File: src/rtl/hfu_if.sv
// hfu_if: bundle between the decode stage and the hazard/forward unit.
//   master : decode side, drives the ID-stage instruction fields and flush,
//            receives the forward selects, stall and stall counter.
//   slave  : hazard_forward_unit side.
// Fields:
//   id_valid, id_rs, id_rt, id_uses_rt, id_dst, id_reg_write, id_mem_read,
//   flush                         -> unit
//   fwd_a_sel, fwd_b_sel (2b), stall, stall_cnt (32b) <- unit
interface hfu_if #(parameter int REG_AW = 5);
  logic              id_valid;
  logic [REG_AW-1:0] id_rs;
  logic [REG_AW-1:0] id_rt;
  logic              id_uses_rt;
  logic [REG_AW-1:0] id_dst;
  logic              id_reg_write;
  logic              id_mem_read;
  logic              flush;
  logic [1:0]        fwd_a_sel;
  logic [1:0]        fwd_b_sel;
  logic              stall;
  logic [31:0]       stall_cnt;

  modport master (
    output id_valid, id_rs, id_rt, id_uses_rt, id_dst, id_reg_write,
           id_mem_read, flush,
    input  fwd_a_sel, fwd_b_sel, stall, stall_cnt
  );

  modport slave (
    input  id_valid, id_rs, id_rt, id_uses_rt, id_dst, id_reg_write,
           id_mem_read, flush,
    output fwd_a_sel, fwd_b_sel, stall, stall_cnt
  );
endinterface

File: src/rtl/hazard_forward_unit.sv
// hazard_forward_unit: data-hazard detection and operand forwarding for a
// classic 5-stage pipeline.
//   clk   : pipeline clock, rising edge
//   rst_n : asynchronous active-low reset
//   bus   : hfu_if.slave (ID fields + flush in; selects, stall, counter out)
// Keeps shadow copies of the EX, MEM and WB instructions. Selects are
// computed from the ID sources against EX/MEM and registered, so they line
// up with the instruction once it sits in EX (00 RF, 01 EX/MEM, 10 MEM/WB).
// A load in EX feeding the ID instruction stalls one cycle (RUN->LU_STALL).
// Optional feature macro: HFU_STALL_CNT_EN enables a saturating load-use
// stall counter on stall_cnt; without it stall_cnt is tied to 0.
module hazard_forward_unit #(
  parameter int REG_AW = 5
) (
  input  logic   clk,
  input  logic   rst_n,
  hfu_if.slave   bus
);

  typedef enum logic {RUN, LU_STALL} state_t;

  localparam logic [1:0] SEL_RF  = 2'b00;
  localparam logic [1:0] SEL_EX  = 2'b01;
  localparam logic [1:0] SEL_MEM = 2'b10;

  state_t state_q, state_d;

  // EX shadow entry
  logic              ex_valid_q, ex_valid_d;
  logic [REG_AW-1:0] ex_rs_q, ex_rs_d;
  logic [REG_AW-1:0] ex_rt_q, ex_rt_d;
  logic              ex_uses_rt_q, ex_uses_rt_d;
  logic [REG_AW-1:0] ex_dst_q, ex_dst_d;
  logic              ex_rw_q, ex_rw_d;
  logic              ex_mr_q, ex_mr_d;
  // MEM shadow entry
  logic              mem_valid_q, mem_valid_d;
  logic [REG_AW-1:0] mem_dst_q, mem_dst_d;
  logic              mem_rw_q, mem_rw_d;
  // WB shadow entry
  logic              wb_valid_q, wb_valid_d;
  logic [REG_AW-1:0] wb_dst_q, wb_dst_d;
  logic              wb_rw_q, wb_rw_d;

  logic [1:0] fwd_a_q, fwd_a_d;
  logic [1:0] fwd_b_q, fwd_b_d;

  logic stall;
  logic lu_hazard;
  logic ex_prod, mem_prod;
  logic ex_hit_a, ex_hit_b, mem_hit_a, mem_hit_b;

  // A stage is a forwarding producer only if it really writes a non-zero reg.
  assign ex_prod  = ex_valid_q  && ex_rw_q  && (ex_dst_q  != '0);
  assign mem_prod = mem_valid_q && mem_rw_q && (mem_dst_q != '0);

  assign ex_hit_a  = ex_prod  && (ex_dst_q  == bus.id_rs);
  assign ex_hit_b  = ex_prod  && (ex_dst_q  == bus.id_rt);
  assign mem_hit_a = mem_prod && (mem_dst_q == bus.id_rs);
  assign mem_hit_b = mem_prod && (mem_dst_q == bus.id_rt);

  // Load result is not available until MEM, so a consumer right behind it
  // must wait one cycle.
  assign lu_hazard = bus.id_valid && ex_valid_q && ex_mr_q && (ex_dst_q != '0) &&
                     ((ex_dst_q == bus.id_rs) ||
                      (bus.id_uses_rt && (ex_dst_q == bus.id_rt)));

  always_comb begin
    state_d = state_q;
    stall   = 1'b0;
    case (state_q)
      RUN: begin
        // flush kills the consumer, so there is nothing to stall for
        if (lu_hazard && !bus.flush) begin
          stall   = 1'b1;
          state_d = LU_STALL;
        end
      end
      LU_STALL: state_d = RUN;
      default:  state_d = RUN;
    endcase
  end

  always_comb begin
    ex_valid_d   = bus.id_valid && !stall && !bus.flush;
    ex_rs_d      = bus.id_rs;
    ex_rt_d      = bus.id_rt;
    ex_uses_rt_d = bus.id_uses_rt;
    ex_dst_d     = bus.id_dst;
    ex_rw_d      = bus.id_reg_write;
    ex_mr_d      = bus.id_mem_read;
    mem_valid_d  = ex_valid_q;
    mem_dst_d    = ex_dst_q;
    mem_rw_d     = ex_rw_q;
    wb_valid_d   = mem_valid_q;
    wb_dst_d     = mem_dst_q;
    wb_rw_d      = mem_rw_q;

    // Newer producer (EX) wins over MEM.
    fwd_a_d = ex_hit_a ? SEL_EX : (mem_hit_a ? SEL_MEM : SEL_RF);
    fwd_b_d = !bus.id_uses_rt ? SEL_RF :
              (ex_hit_b ? SEL_EX : (mem_hit_b ? SEL_MEM : SEL_RF));
    // A bubble enters EX on stall or flush; it must not forward anything.
    if (stall || bus.flush) begin
      fwd_a_d = SEL_RF;
      fwd_b_d = SEL_RF;
    end
  end

  always_ff @(posedge clk or negedge rst_n) begin
    if (!rst_n) begin
      state_q      <= RUN;
      ex_valid_q   <= 1'b0;
      ex_rs_q      <= '0;
      ex_rt_q      <= '0;
      ex_uses_rt_q <= 1'b0;
      ex_dst_q     <= '0;
      ex_rw_q      <= 1'b0;
      ex_mr_q      <= 1'b0;
      mem_valid_q  <= 1'b0;
      mem_dst_q    <= '0;
      mem_rw_q     <= 1'b0;
      wb_valid_q   <= 1'b0;
      wb_dst_q     <= '0;
      wb_rw_q      <= 1'b0;
      fwd_a_q      <= SEL_RF;
      fwd_b_q      <= SEL_RF;
    end else begin
      state_q      <= state_d;
      ex_valid_q   <= ex_valid_d;
      ex_rs_q      <= ex_rs_d;
      ex_rt_q      <= ex_rt_d;
      ex_uses_rt_q <= ex_uses_rt_d;
      ex_dst_q     <= ex_dst_d;
      ex_rw_q      <= ex_rw_d;
      ex_mr_q      <= ex_mr_d;
      mem_valid_q  <= mem_valid_d;
      mem_dst_q    <= mem_dst_d;
      mem_rw_q     <= mem_rw_d;
      wb_valid_q   <= wb_valid_d;
      wb_dst_q     <= wb_dst_d;
      wb_rw_q      <= wb_rw_d;
      fwd_a_q      <= fwd_a_d;
      fwd_b_q      <= fwd_b_d;
    end
  end

`ifdef HFU_STALL_CNT_EN
  logic [31:0] stall_cnt_q, stall_cnt_d;

  always_comb begin
    stall_cnt_d = stall_cnt_q;
    if (stall && (stall_cnt_q != 32'hFFFF_FFFF))
      stall_cnt_d = stall_cnt_q + 32'd1;
  end

  always_ff @(posedge clk or negedge rst_n) begin
    if (!rst_n) stall_cnt_q <= '0;
    else        stall_cnt_q <= stall_cnt_d;
  end

  assign bus.stall_cnt = stall_cnt_q;
`else
  assign bus.stall_cnt = '0;
`endif

  assign bus.fwd_a_sel = fwd_a_q;
  assign bus.fwd_b_sel = fwd_b_q;
  assign bus.stall     = stall;

endmodule
File: src/flat_wrapper.sv
// flat-port wrapper written by rule: the top's interface ports become plain ports
module hazard_forward_unit_flat 
#(
  parameter int REG_AW = 5
)
  (clk, rst_n, bus_id_valid, bus_id_rs, bus_id_rt, bus_id_uses_rt, bus_id_dst, bus_id_reg_write, bus_id_mem_read, bus_flush, bus_fwd_a_sel, bus_fwd_b_sel, bus_stall, bus_stall_cnt);
  hfu_if #(.REG_AW(REG_AW)) bus_i ();
  input  logic clk;
  input  logic rst_n;
  input wire logic [$bits(bus_i.id_valid)-1:0] bus_id_valid;
  input wire logic [$bits(bus_i.id_rs)-1:0] bus_id_rs;
  input wire logic [$bits(bus_i.id_rt)-1:0] bus_id_rt;
  input wire logic [$bits(bus_i.id_uses_rt)-1:0] bus_id_uses_rt;
  input wire logic [$bits(bus_i.id_dst)-1:0] bus_id_dst;
  input wire logic [$bits(bus_i.id_reg_write)-1:0] bus_id_reg_write;
  input wire logic [$bits(bus_i.id_mem_read)-1:0] bus_id_mem_read;
  input wire logic [$bits(bus_i.flush)-1:0] bus_flush;
  output wire logic [$bits(bus_i.fwd_a_sel)-1:0] bus_fwd_a_sel;
  output wire logic [$bits(bus_i.fwd_b_sel)-1:0] bus_fwd_b_sel;
  output wire logic [$bits(bus_i.stall)-1:0] bus_stall;
  output wire logic [$bits(bus_i.stall_cnt)-1:0] bus_stall_cnt;
  assign bus_i.id_valid = bus_id_valid;
  assign bus_i.id_rs = bus_id_rs;
  assign bus_i.id_rt = bus_id_rt;
  assign bus_i.id_uses_rt = bus_id_uses_rt;
  assign bus_i.id_dst = bus_id_dst;
  assign bus_i.id_reg_write = bus_id_reg_write;
  assign bus_i.id_mem_read = bus_id_mem_read;
  assign bus_i.flush = bus_flush;
  assign bus_fwd_a_sel = bus_i.fwd_a_sel;
  assign bus_fwd_b_sel = bus_i.fwd_b_sel;
  assign bus_stall = bus_i.stall;
  assign bus_stall_cnt = bus_i.stall_cnt;
  hazard_forward_unit #(.REG_AW(REG_AW)) u_core (.clk(clk), .rst_n(rst_n), .bus(bus_i));
endmodule
File: config.mk
export PLATFORM = ihp-sg13g2
export DESIGN_NAME = hazard_forward_unit_flat
export DESIGN_NICKNAME = d
export VERILOG_FILES = /design/src/rtl/hfu_if.sv /design/src/rtl/hazard_forward_unit.sv /design/src/flat_wrapper.sv
export SDC_FILE = /design/constraint.sdc
export NUM_CORES = 1
export LEC_CHECK = 0
export ABC_AREA = 1
export ABC_CLOCK_PERIOD_IN_PS = 800
export BUFFER_PORTS_ARGS = -buffer_cell sg13g2_buf_2
export CAP_MARGIN = 10
export CELL_PAD_IN_SITES_DETAIL_PLACEMENT = 0
export CELL_PAD_IN_SITES_GLOBAL_PLACEMENT = 1
export CORE_ASPECT_RATIO = 1.1
export CORE_MARGIN = 25
export CORE_UTILIZATION = 32
export CTS_BUF_LIST = sg13g2_buf_4
export CTS_CLUSTER_DIAMETER = 80
export DETAILED_ROUTE_END_ITERATION = 12
export PLACE_DENSITY_LB_ADDON = 0.1
export SYNTH_ARGS = -nofsm -noshare
export SYNTH_HDL_FRONTEND = slang
export SYNTH_SLANG_ARGS = --single-unit
File: constraint.sdc
create_clock -name clk -period 0.8 [get_ports clk]
set_input_delay 0.08 -clock clk [delete_from_list [all_inputs] [get_ports clk]]
set_output_delay 0.08 -clock clk [all_outputs]
set_load 0.01 [all_outputs]
==> results of run 1 <==
## worst register-to-register path: stages, from the launching register on
cell and delay, ns:
dfrbpq_2 0.21, inv_4 0.04, buf_1 0.06, o21ai_1 0.12, nor2_2 0.07, nand3_1 0.05
nand2_1 0.06, nand2_2 0.04, buf_1 0.07, nand2_2 0.08, nor2b_1 0.06
## final cells by class
| class | instances | share of cell area |
|---|---|---|
| Clock buffer | 5 | 0.0298 |
| Clock inverter | 3 | 0.00671 |
| Inverter | 5 | 0.0142 |
| Multi-Input combinational cell | 64 | 0.269 |
| Sequential cell | 20 | 0.406 |
| Tie cell | 32 | 0.0955 |
| Timing Repair Buffer | 42 | 0.179 |
## kinds of logic after synthesis
group           share of synthesized area
simple gates                        0.211
flops                               0.516
xor+xnor                            0.122
compound gates                    0.00955
other cells                       0.00382
buf+inv                             0.138
## state kept, by name, summed over array words and instances (netlist names)
signal and count:
u_core.bus.fwd_a_sel 2, u_core.ex_valid_q 1, u_core.state_q 1, u_core.mem_valid_q 1, u_core.ex_dst_q 5, u_core.ex_rw_q 1, u_core.ex_mr_q 1, u_core.mem_rw_q 1
u_core.bus.fwd_b_sel 2, u_core.mem_dst_q 5
## timing repair
item	in CTS	in global routing
gates resized for setup	4	3
setup buffers	2	4
pin swaps	2	3
gates cloned	0	0
setup endpoints to repair	7	7
hold endpoints to repair	7	0
hold buffers	7	0
## per-layer routing
metal,track usage,up-vias
Metal5,0,-
Metal4,0,0
Metal3,0.0683,10
Metal2,0.0758,318
Metal1,-,428
## stage by stage
step | std cells | setup WS, ns | setup TNS (ns) | utilization
after CTS | 167 | -0.269 | -1.12 | 0.432
after detailed placement | 150 | -0.117 | -0.737 | 0.391
after global routing | 171 | -0.362 | -2.02 | 0.441
final | 171 | -0.252 | -1.30 | 0.441
after floorplan | 153 | -0.00405 | -0.00405 | -
after global placement | 150 | -0.148 | -0.904 | 0.391
## power breakdown
part	switching (W)	internal, W
clock	0.000227	0.000241
combinational	0.000116	0.0000985
sequential	0.0000204	0.00137
total	0.000363	0.00171
## worst max-delay path by stage
| stage | to | cells after the start |
|---|---|---|
| 2_1_floorplan | u_core.bus.fwd_b_sel[0] | 7 |
| 3_3_place_gp | u_core.bus.fwd_a_sel[0] | 8 |
| 3_5_place_dp | u_core.bus.fwd_b_sel[0] | 7 |
| 4_1_cts | bus_stall | 8 |
| 5_1_grt | bus_stall | 9 |
| 6_report | bus_stall | 9 |
## synth_stat cells (all sizes together)
cell type | number | area, um^2
dfrbpq | 20 | 980
and2 | 1 | 9.07
o21ai | 1 | 9.07
buf | 32 | 232
xnor2 | 7 | 102
nand2 | 13 | 105
nand2b | 2 | 18.1
nand3 | 5 | 45.4
a21oi | 1 | 9.07
nor2 | 12 | 98.0
xor2 | 9 | 131
nor2b | 7 | 67.1
inv | 5 | 29.0
nor3 | 4 | 36.3
tielo | 1 | 7.26
nand4 | 2 | 21.8
==> results.md, run 1 <==
* Status: finished with violations
* Failing checks: negative setup slack
* Number of global-route vias before repair at 835
* CTS tree: built
* IO Count at 59
* CP Max Fanout at 3
* Min Tclk post-route at 1.05 ns
* Peak supply drop at 0.00826 V
* Die Y at 131 um
* Area after DPL at 2160 um^2
* Seq/Total Area, Yosys at 0.516
* Fin crit share at 1.31
* Initial Util at 0.344
* Critical path buffers and inverters at 3
* Root Buffer: buf_4
* DIE WIDTH at 123 um
* WL Metal4 at 55 um
* CTS buffer count at 5
* Worst Hold Class: input pin to register
* Final WS setup at -0.252 ns
* Maxcap violations at 0
* R2R Setup Slk at -0.19 ns
* Remaining DRCs at 0
* Skew-Pair Late Insertion Delay at 0.19 ns
* Hpwl dp at 3490 um
* GR Util All Layers at 0.0359
* H-tree Lvls at 2
* Slowest stage delay, CP at 0.21 ns
* Endpoints failing hold at 0
* First-pass GRT wire length at 6080 um
* Crit-path cells: inv_4 > nand2_2 > nand3_1 > nor2_2 > nand3_1 > nand2_1 > nand2_2 > inv_2 > buf_8
* Layout area overhead at 28.1%
* Crit path from: u_core.ex_dst_q[1]
* Critical Path RT at 0.72 ns
* Crit path DAT at 0.97 ns
* Pwr Density at 852 nW/um^2
* Yosys reg bits at 20
* Slowest cell on the critical path: dfrbpq_2
* Final WL at 4090 um
* CTS sink cnt at 20
* Share of layout cells above drive strength 1 at 0.281
* Core area at 5520 um^2
* Synth cell types at 20
* Worst reg2reg path endpoint: u_core.bus.fwd_a_sel[1]
* Critical path startpoint category: register
* Cell Area, Synth at 1900 um^2
* Ys Warns at 1
* Clock Tree Buf Depth at 2
* WS Path Type: register to output pin
* Layout Skew at 0.00378 ns
* Critical R2R Launch: u_core.ex_dst_q[1]
* Diodes inserted at 0
* Metal3 Wirelength at 2190 um
* Grt total ovfl at 0
* Metal2 WL at 1840 um
* Top sig layer: Metal4
* ANT nets after route at 0
* Reg2Reg Depth at 10
* Via Count at 756
* Worst slew pin tran at 0.121 ns
* RSZ-0062 raised after global routing: yes
* Slew HR at 0.952
* WL/cell at 23.9 um
* Worst Setup End Kind: output pin
* Total die area at 16,100 um^2
* Initial antenna violation count at 0
* P_leak at 203 nW
* WHS at 0.0470 ns
* Gpl congestion at 0.521
* Row cnt at 20
* Tap Count at 0
* Post-DR vias/cell at 4.42
* Area of the multi-input gates at 655 um^2
* Cells after synthesis at 122
* DRT Pass-1 Iters at 4
* Final #Nets at 192
* End of the worst hold path: u_core.ex_valid_q
* Most frequent cells in the layout: tielo (32), buf_2 (28), dfrbpq_1 (16)
* Worst hold start: bus_id_valid
* Sequential cell area at 987 um^2
* Largest net degree at the start of global routing at 9
* Max-fanout violation count at 0
* Max-slew violations at 0
* Drt initial violations at 38
* CP top delay family: simple AND/OR/NAND/NOR gates
* Final Cell Area at 2430 um^2
* Hold depth at 2
* Post-Syn Area per Cell at 15.6 um^2
* Clk slew on worst S/H paths at 0.04 ns
* # port buffers at 26
* Setup violators final at 7
* Tot Pwr at 0.00207 W
* Most common cell after layout, fill and taps aside: tielo
* Fmax at 0.951 GHz
* Fillcell total at 350
(Power assumes the default switching activity.)
==> run 2, diff against run 1 <==
Settings changed: ABC_AREA 1 to 0, CAP_MARGIN 10 to unset, SLEW_MARGIN set to 0.
==> results.md, run 2 <==
* Critical path startpoint category: register
* Share of layout cells above drive strength 1 at 0.313 (+0.0318)
* Pwr Density at 816 nW/um^2 (-4.2%)
* H-tree Lvls at 2 (unchanged)
* Max-slew violations at 0 (unchanged)
* Crit path DAT at 1.00 ns (+0.03 ns)
* Final WS setup at -0.276 ns (-0.0237 ns)
* Logic pwr share at 0.115 (+0.011)
* CTS sink cnt at 20 (unchanged)
* Maxcap violations at 0 (unchanged)
* Sequential Power Share at 0.661 (-0.010)
* CTS tree: built
* # port buffers at 26 (unchanged)
* Largest family of logic cells by synthesized area: XOR/XNOR gates
* Endpoints failing hold at 0 (unchanged)
* Most frequent cell after synthesis: buf_1
* GR Util All Layers at 0.0387 (+0.00276)
* Metal2 Track Usage GR at 0.0954 (+0.0196)
* Post-DR vias/cell at 4.58 (+3.6%)
* P_leak at 184 nW (-9.6%)
* Drt initial violations at 34 (-11%)
* Tap Count at 0 (unchanged)
* Peak supply drop at 0.00600 V (-27%)
* WHS at 0.0461 ns (-0.000909 ns)
* Gpl congestion at 0.524 (+0.61%)
* Most common cell after layout, fill and taps aside: buf_2
* Largest net degree at the start of global routing at 9 (unchanged)
* Fmax at 0.930 GHz (-2.2%)
* CP Max Fanout at 4 (+1)
* Prevailing post-synth register cell: dfrbpq_1
* Worst slew pin tran at 0.178 ns (+0.0567 ns)
* Total die area at 15,700 um^2 (-2.7%)
* Final #Nets at 197 (+2.6%)
* Synth cell types at 19 (-5.0%)
* DRT Pass-1 Iters at 4 (unchanged)
* Int Power at 0.00172 W (+0.90%)
* Sw power at 0.000371 W (+2.3%)
* Most frequent cells in the layout: buf_2 (35), tielo (32), buf_1 (22), dfrbpq_1 (16), xor2_1 (15)
* WL/cell at 25.0 um (+4.6%)
* Row cnt at 20 (unchanged)
* First-pass GRT wire length at 6180 um (+1.5%)
* List of most frequent post-synthesis cells: buf_1 (32), dfrbpq_1 (20), xor2_1 (15), nor4_1 (6)
* Reg2Reg Depth at 7 (-3)
* Min Tclk post-route at 1.08 ns (+0.0237 ns)
* Fin crit share at 1.34 (+0.0296)
* Clk slew on worst S/H paths at 0.04 ns (about the same)
* Layout Skew at 0.00790 ns (+0.00412 ns)
* Final Instance Count excl. Fillers at 176 (+2.9%)
* Final WL at 4400 um (+7.6%)
* Grt total ovfl at 0 (unchanged)
* Switching Fraction at 0.177 (+0.00195)
* Core area at 5370 um^2 (-2.6%)
* Metal4 Use GR at 0 (unchanged)
* Die Y at 129 um (-1.4%)
* Slew HR at 0.929 (-0.0226)
* DIE WIDTH at 122 um (-1.3%)
* Initial Util at 0.338 (-0.00657)
* Worst Hold Class: input pin to register
* Xor-xnor portion of the synthesized cell area at 0.160 (+0.0377)
* Clock power share at 0.224 (-0.002)
* ANT nets after route at 0 (unchanged)
* Seq/Total Area, Yosys at 0.540 (+0.0242)
* Via Count at 806 (+6.6%)
* Failing checks: negative setup slack
* Remaining DRCs at 0 (unchanged)
* Layout area overhead at 41.5%
* Metal3 Use GR at 0.0630 (-0.00528)
* Post-synthesis compound-gate area fraction at 0.0180 (+0.00845)
* Skew-Pair Late Insertion Delay at 0.19 ns (about the same)
* Post-Syn Area per Cell at 17.4 um^2 (+12%)
* Diodes inserted at 0 (unchanged)
* Status: finished with violations
* Hold depth at 2 (unchanged)
* WS Path Type: register to output pin
* Yosys reg bits at 20 (unchanged)
* Worst Setup End Kind: output pin
* CTS buffer count at 5 (unchanged)
* Tot Pwr at 0.00210 W (+1.1%)
* Ys Warns at 1 (unchanged)
* Synth top area share at 0.540 (+0.0242)
* Cells after synthesis at 104 (-15%)
* IO Count at 59 (unchanged)
* Max-fanout violation count at 0 (unchanged)
* Clock Tree Buf Depth at 2 (unchanged)
* Setup violators final at 7 (unchanged)
* Mux cell area share after synthesis at 0 (unchanged)
* Synth top area cells: dfrbpq_1 (54%), buf_1 (13%), xor2_1 (12%), xnor2_1 (4.0%), nor4_1 (3.6%)
* Number of global-route vias before repair at 873 (+4.6%)
* Most used routing layer: Metal2
* Initial antenna violation count at 0 (unchanged)
* Root Buffer: buf_4
* Hpwl dp at 3550 um (+1.6%)
* Critical Path RT at 0.72 ns (about the same)
* RSZ-0062 raised after global routing: yes
* Inst Count DP at 152 (+1.3%)
* Cell Area, Synth at 1810 um^2 (-4.5%)
* Synth area leader: dfrbpq_1
* Simple-gate area share of the yosys netlist at 0.144 (-0.0671)
* Largest regs: u_core.ex_dst_q (5), u_core.mem_dst_q (5)
[run 2: routing by layer]
metal | vias to the layer above | wire length, um
Metal3 | 20 | 2040
Metal1 | 440 | -
Metal5 | - | 0
Metal4 | 0 | 127
Metal2 | 346 | 2240
[run 2: critical path: stages (launching register included)]
cell	delay [ns]
dfrbpq_2	0.20
buf_2	0.08
xor2_1	0.11
nor2_1	0.06
nand3_1	0.14
a21oi_2	0.12
buf_2	0.10
[run 2: worst paths after layout]
kind,from,end,slack [ns]
max in group asynchronous,rst_n,u_core.ex_dst_q[3],0.49
min reg2reg,u_core.ex_dst_q[0],u_core.mem_dst_q[0],0.22
max reg2reg,u_core.ex_dst_q[0],u_core.bus.fwd_a_sel[1],-0.19
min,bus_flush,u_core.ex_valid_q,0.05
max,u_core.ex_dst_q[0],bus_stall,-0.28
min in group asynchronous,rst_n,u_core.mem_dst_q[0],0.10
[run 2: through the flow]
| stage | util | cell area [um^2] | setup TNS, ns | setup WS, ns |
|---|---|---|---|---|
| 3_5_place_dp | 0.415 | 2230 | -0.824 | -0.145 |
| 6_report | 0.478 | 2570 | -1.25 | -0.276 |
| 5_1_grt | 0.478 | 2570 | -1.69 | -0.354 |
| 3_3_place_gp | 0.415 | 2230 | -0.816 | -0.153 |
| 2_1_floorplan | - | 2040 | -0.0845 | -0.0367 |
| 4_1_cts | 0.474 | 2550 | -1.08 | -0.253 |
[run 2: layout make-up]
type                    instances  area, um^2
fillers                       336        2800
clock inverters                 3        16.3
clock buffers                   5        72.6
inverters                       2        10.9
flip-flops and latches         20         987
multi-input cells              49         642
repair buffers                 65         606
tie cells                      32         232
[run 2: power groups by stage]
stage	registers [W]	clock network [W]	logic, W
floorplan	0.00140	0	0.000124
global placement	0.00140	0	0.000194
detailed placement	0.00140	0	0.000192
CTS	0.00139	0.000484	0.000224
global route	0.00139	0.000532	0.000269
finish	0.00139	0.000469	0.000241
[run 2: cells by family after synthesis]
logic type | count (synthesis)
and+or+nand+nor | 26
xor gates and xnor gates | 20
DFF | 20
AOI/OAI and AO/OA | 3
other | 1
buffers and inverters | 34
[run 2: repair_timing]
item / in CTS / in global routing
setup buffers: 11 / 2
hold buffers: 7 / 0
gates resized for setup: 11 / 3
endpoints found under the hold margin: 7 / 0
endpoints found under the setup margin: 7 / 7
pin swaps: 9 / 5
==> run 3, diff against run 2 <==
==> constraint.sdc (replaced) <==
create_clock -name clk -period 0.8 [get_ports clk]
set_input_delay 0.04 -clock clk [delete_from_list [all_inputs] [get_ports clk]]
set_output_delay 0.04 -clock clk [all_outputs]
set_load 0.01 [all_outputs]
==> results.md, run 3 (synthesized netlist as in run 2, its figures left out) <==
* Status: finished with violations
* Failing checks: negative setup slack
* Largest net degree at the start of global routing at 9 (unchanged)
* Clock power share at 0.224 (about the same)
* Sw power at 0.000369 W (-0.73%)
* WL Metal4 at 0 um (-100%)
* Root Buffer: buf_4
* Gpl congestion at 0.523 (-0.11%)
* Setup WS pre-CTS at -0.120 ns (+0.0254 ns)
* H-tree Lvls at 2 (unchanged)
* Core area at 5370 um^2 (unchanged)
* Metal2 Track Usage GR at 0.0902 (-0.00518)
* Sequential Power Share at 0.662 (about the same)
* Skew-Pair Late Insertion Delay at 0.19 ns (about the same)
* Layout area overhead at 40.8%
* DRT Pass-1 Iters at 3 (-1)
* Final #Nets at 197 (unchanged)
* Number of global-route vias before repair at 924 (+5.8%)
* Inst Count DP at 150 (-1.3%)
* CTS tree: built
* WHS at 0.0353 ns (-0.0108 ns)
* Crit path DAT at 1.01 ns (about the same)
* Most used routing layer: Metal2
* Tap Count at 0 (unchanged)
* RSZ-0062 raised after global routing: yes
* Most frequent cells in the layout: tielo (32), buf_2 (31), buf_1 (26), dfrbpq_1 (16), xor2_1 (15)
* Slowest stage delay, CP at 0.19 ns (about the same)
* Maxcap violations at 0 (unchanged)
* Logic pwr share at 0.113 (-0.002)
* Endpoints failing hold at 0 (unchanged)
* Int Power at 0.00172 W (about the same)
* ANT nets after route at 0 (unchanged)
* Post-DR vias/cell at 4.45 (-2.7%)
* Grt total ovfl at 0 (unchanged)
* Worst slew pin tran at 0.161 ns (-0.0173 ns)
* Slew HR at 0.936 (+0.00690)
* First-pass GRT wire length at 6090 um (-1.4%)
* WL/cell at 24.0 um (-4.0%)
* Metal4 Use GR at 0 (unchanged)
* Setup tns final at -1.43 ns (-0.177 ns)
* Worst Setup End Kind: output pin
* GR Util All Layers at 0.0376 (-0.00113)
* Initial Util at 0.338 (unchanged)
* # port buffers at 26 (unchanged)
* Remaining DRCs at 0 (unchanged)
* Max-fanout violation count at 0 (unchanged)
* CTS buffer count at 5 (unchanged)
* Metal2 WL at 2190 um (-2.2%)
* DIE WIDTH at 122 um (unchanged)
* Most common cell after layout, fill and taps aside: tielo
* Final WS setup at -0.248 ns (+0.0281 ns)
* Row cnt at 20 (unchanged)
* R2R Setup Slk at -0.24 ns (-0.05 ns)
* Crit-path cells: xor2_1 > nor3_2 > nand3_1 > buf_2 > a21oi_2 > buf_2
* WS Path Type: register to output pin
* Critical Path RT at 0.76 ns (+0.04 ns)
* Metal3 Use GR at 0.0630 (unchanged)
* Fmax at 0.955 GHz (+2.7%)
* Clock Tree Buf Depth at 2 (unchanged)
* Metal3 Wirelength at 2040 um (about the same)
* Critical path startpoint category: register
* Switching Fraction at 0.176 (-0.000951)
* CP Max Fanout at 4 (unchanged)
* Largest regs: u_core.ex_dst_q (5), u_core.mem_dst_q (5)
* Setup violators final at 7 (unchanged)
* Max-slew violations at 0 (unchanged)
* Clk slew on worst S/H paths at 0.04 ns (about the same)
* Slowest cell on the critical path: dfrbpq_2
* CP top delay family: simple AND/OR/NAND/NOR gates
* P_leak at 188 nW (+2.7%)
* Peak supply drop at 0.00524 V (-13%)
* Fin crit share at 1.31 (-0.0352)
* Drt initial violations at 29 (-15%)
* IO Count at 59 (unchanged)
* Min Tclk post-route at 1.05 ns (-0.0281 ns)
* Share of layout cells above drive strength 1 at 0.278 (-0.0341)
* Fillcell total at 321 (-4.5%)
* Final Util at 0.476 (-0.00237)
* Final WL at 4230 um (-4.0%)
* Layout Skew at 0.00328 ns (-0.00462 ns)
* Total die area at 15,700 um^2 (unchanged)
* Critical path buffers and inverters at 2 (unchanged)
* CTS sink cnt at 20 (unchanged)
* Diodes inserted at 0 (unchanged)
* Worst Hold Class: input pin to register
* Via Count at 784 (-2.7%)
* Final Instance Count excl. Fillers at 176 (unchanged)
* Pwr Density at 819 nW/um^2 (+0.30%)
* Most common cell on crit path: buf_2
* Initial antenna violation count at 0 (unchanged)
* Hpwl dp at 3570 um (+0.63%)
* Die Y at 129 um (unchanged)
-- run 3: cell types whose count changed in the layout (fill, tap and decap cells not counted) --
cell / previous run / this run
nor3_2: 4 / 3
buf_4: 6 / 5
buf_2: 35 / 31
dlygate4sd3_1: 7 / 8
buf_1: 22 / 26
nor3_1: 2 / 3
-- run 3: what timing repair did --
item	in CTS	in global routing
setup buffers	11	4
endpoints found under the hold margin	8	0
endpoints found under the setup margin	7	7
pin swaps	11	6
hold buffers	8	0
gates resized for setup	8	4
-- run 3: area by class of cell --
class | count | area (um^2) | share of cell area
tie | 32 | 232 | 0.0909
clock buffer | 5 | 72.6 | 0.0284
sequential | 20 | 987 | 0.386
clock inverter | 3 | 16.3 | 0.00639
inverter | 2 | 10.9 | 0.00426
timing repair buffer | 65 | 601 | 0.235
multi-input combinational | 49 | 635 | 0.249
-- run 3: worst paths after layout --
| check | cells past startpoint | endpoint | startpoint |
|---|---|---|---|
| max reg2reg | 8 | u_core.bus.fwd_b_sel[1] | u_core.ex_dst_q[0] |
| min | 3 | u_core.bus.fwd_b_sel[1] | bus_id_uses_rt |
| min in group asynchronous | 1 | u_core.ex_dst_q[0] | rst_n |
| min reg2reg | 0 | u_core.mem_dst_q[0] | u_core.ex_dst_q[0] |
| max in group asynchronous | 2 | u_core.mem_dst_q[3] | rst_n |
| max | 6 | bus_stall | u_core.ex_dst_q[0] |
-- run 3: per-stage QoR --
step           power, W  cell area, um^2
4_1_cts         0.00210             2530
3_3_place_gp    0.00159             2200
3_5_place_dp    0.00159             2200
6_report        0.00209             2550
5_1_grt         0.00218             2550
2_1_floorplan   0.00152             2040
-- run 3: power by group through the flow --
stage,Sequential (W),Combinational [W],Clock [W]
6_report,0.00139,0.000237,0.000469
5_1_grt,0.00139,0.000265,0.000532
4_1_cts,0.00139,0.000222,0.000487
3_5_place_dp,0.00140,0.000190,0
3_3_place_gp,0.00140,0.000191,0
2_1_floorplan,0.00140,0.000124,0
-- run 3: layer usage --
metal,vias up,share of wire
Metal1,442,-
Metal2,342,0.52
Metal3,0,0.48
Metal4,0,0
Metal5,-,0
-- run 3: worst register-to-register path: stages, from the launching register on --
cell      delay, ns
dfrbpq_2       0.19
xor2_1         0.11
nor3_2         0.11
nand3_1        0.12
buf_2          0.11
a21oi_2        0.07
buf_1          0.08
buf_2          0.08
nor3_1         0.04
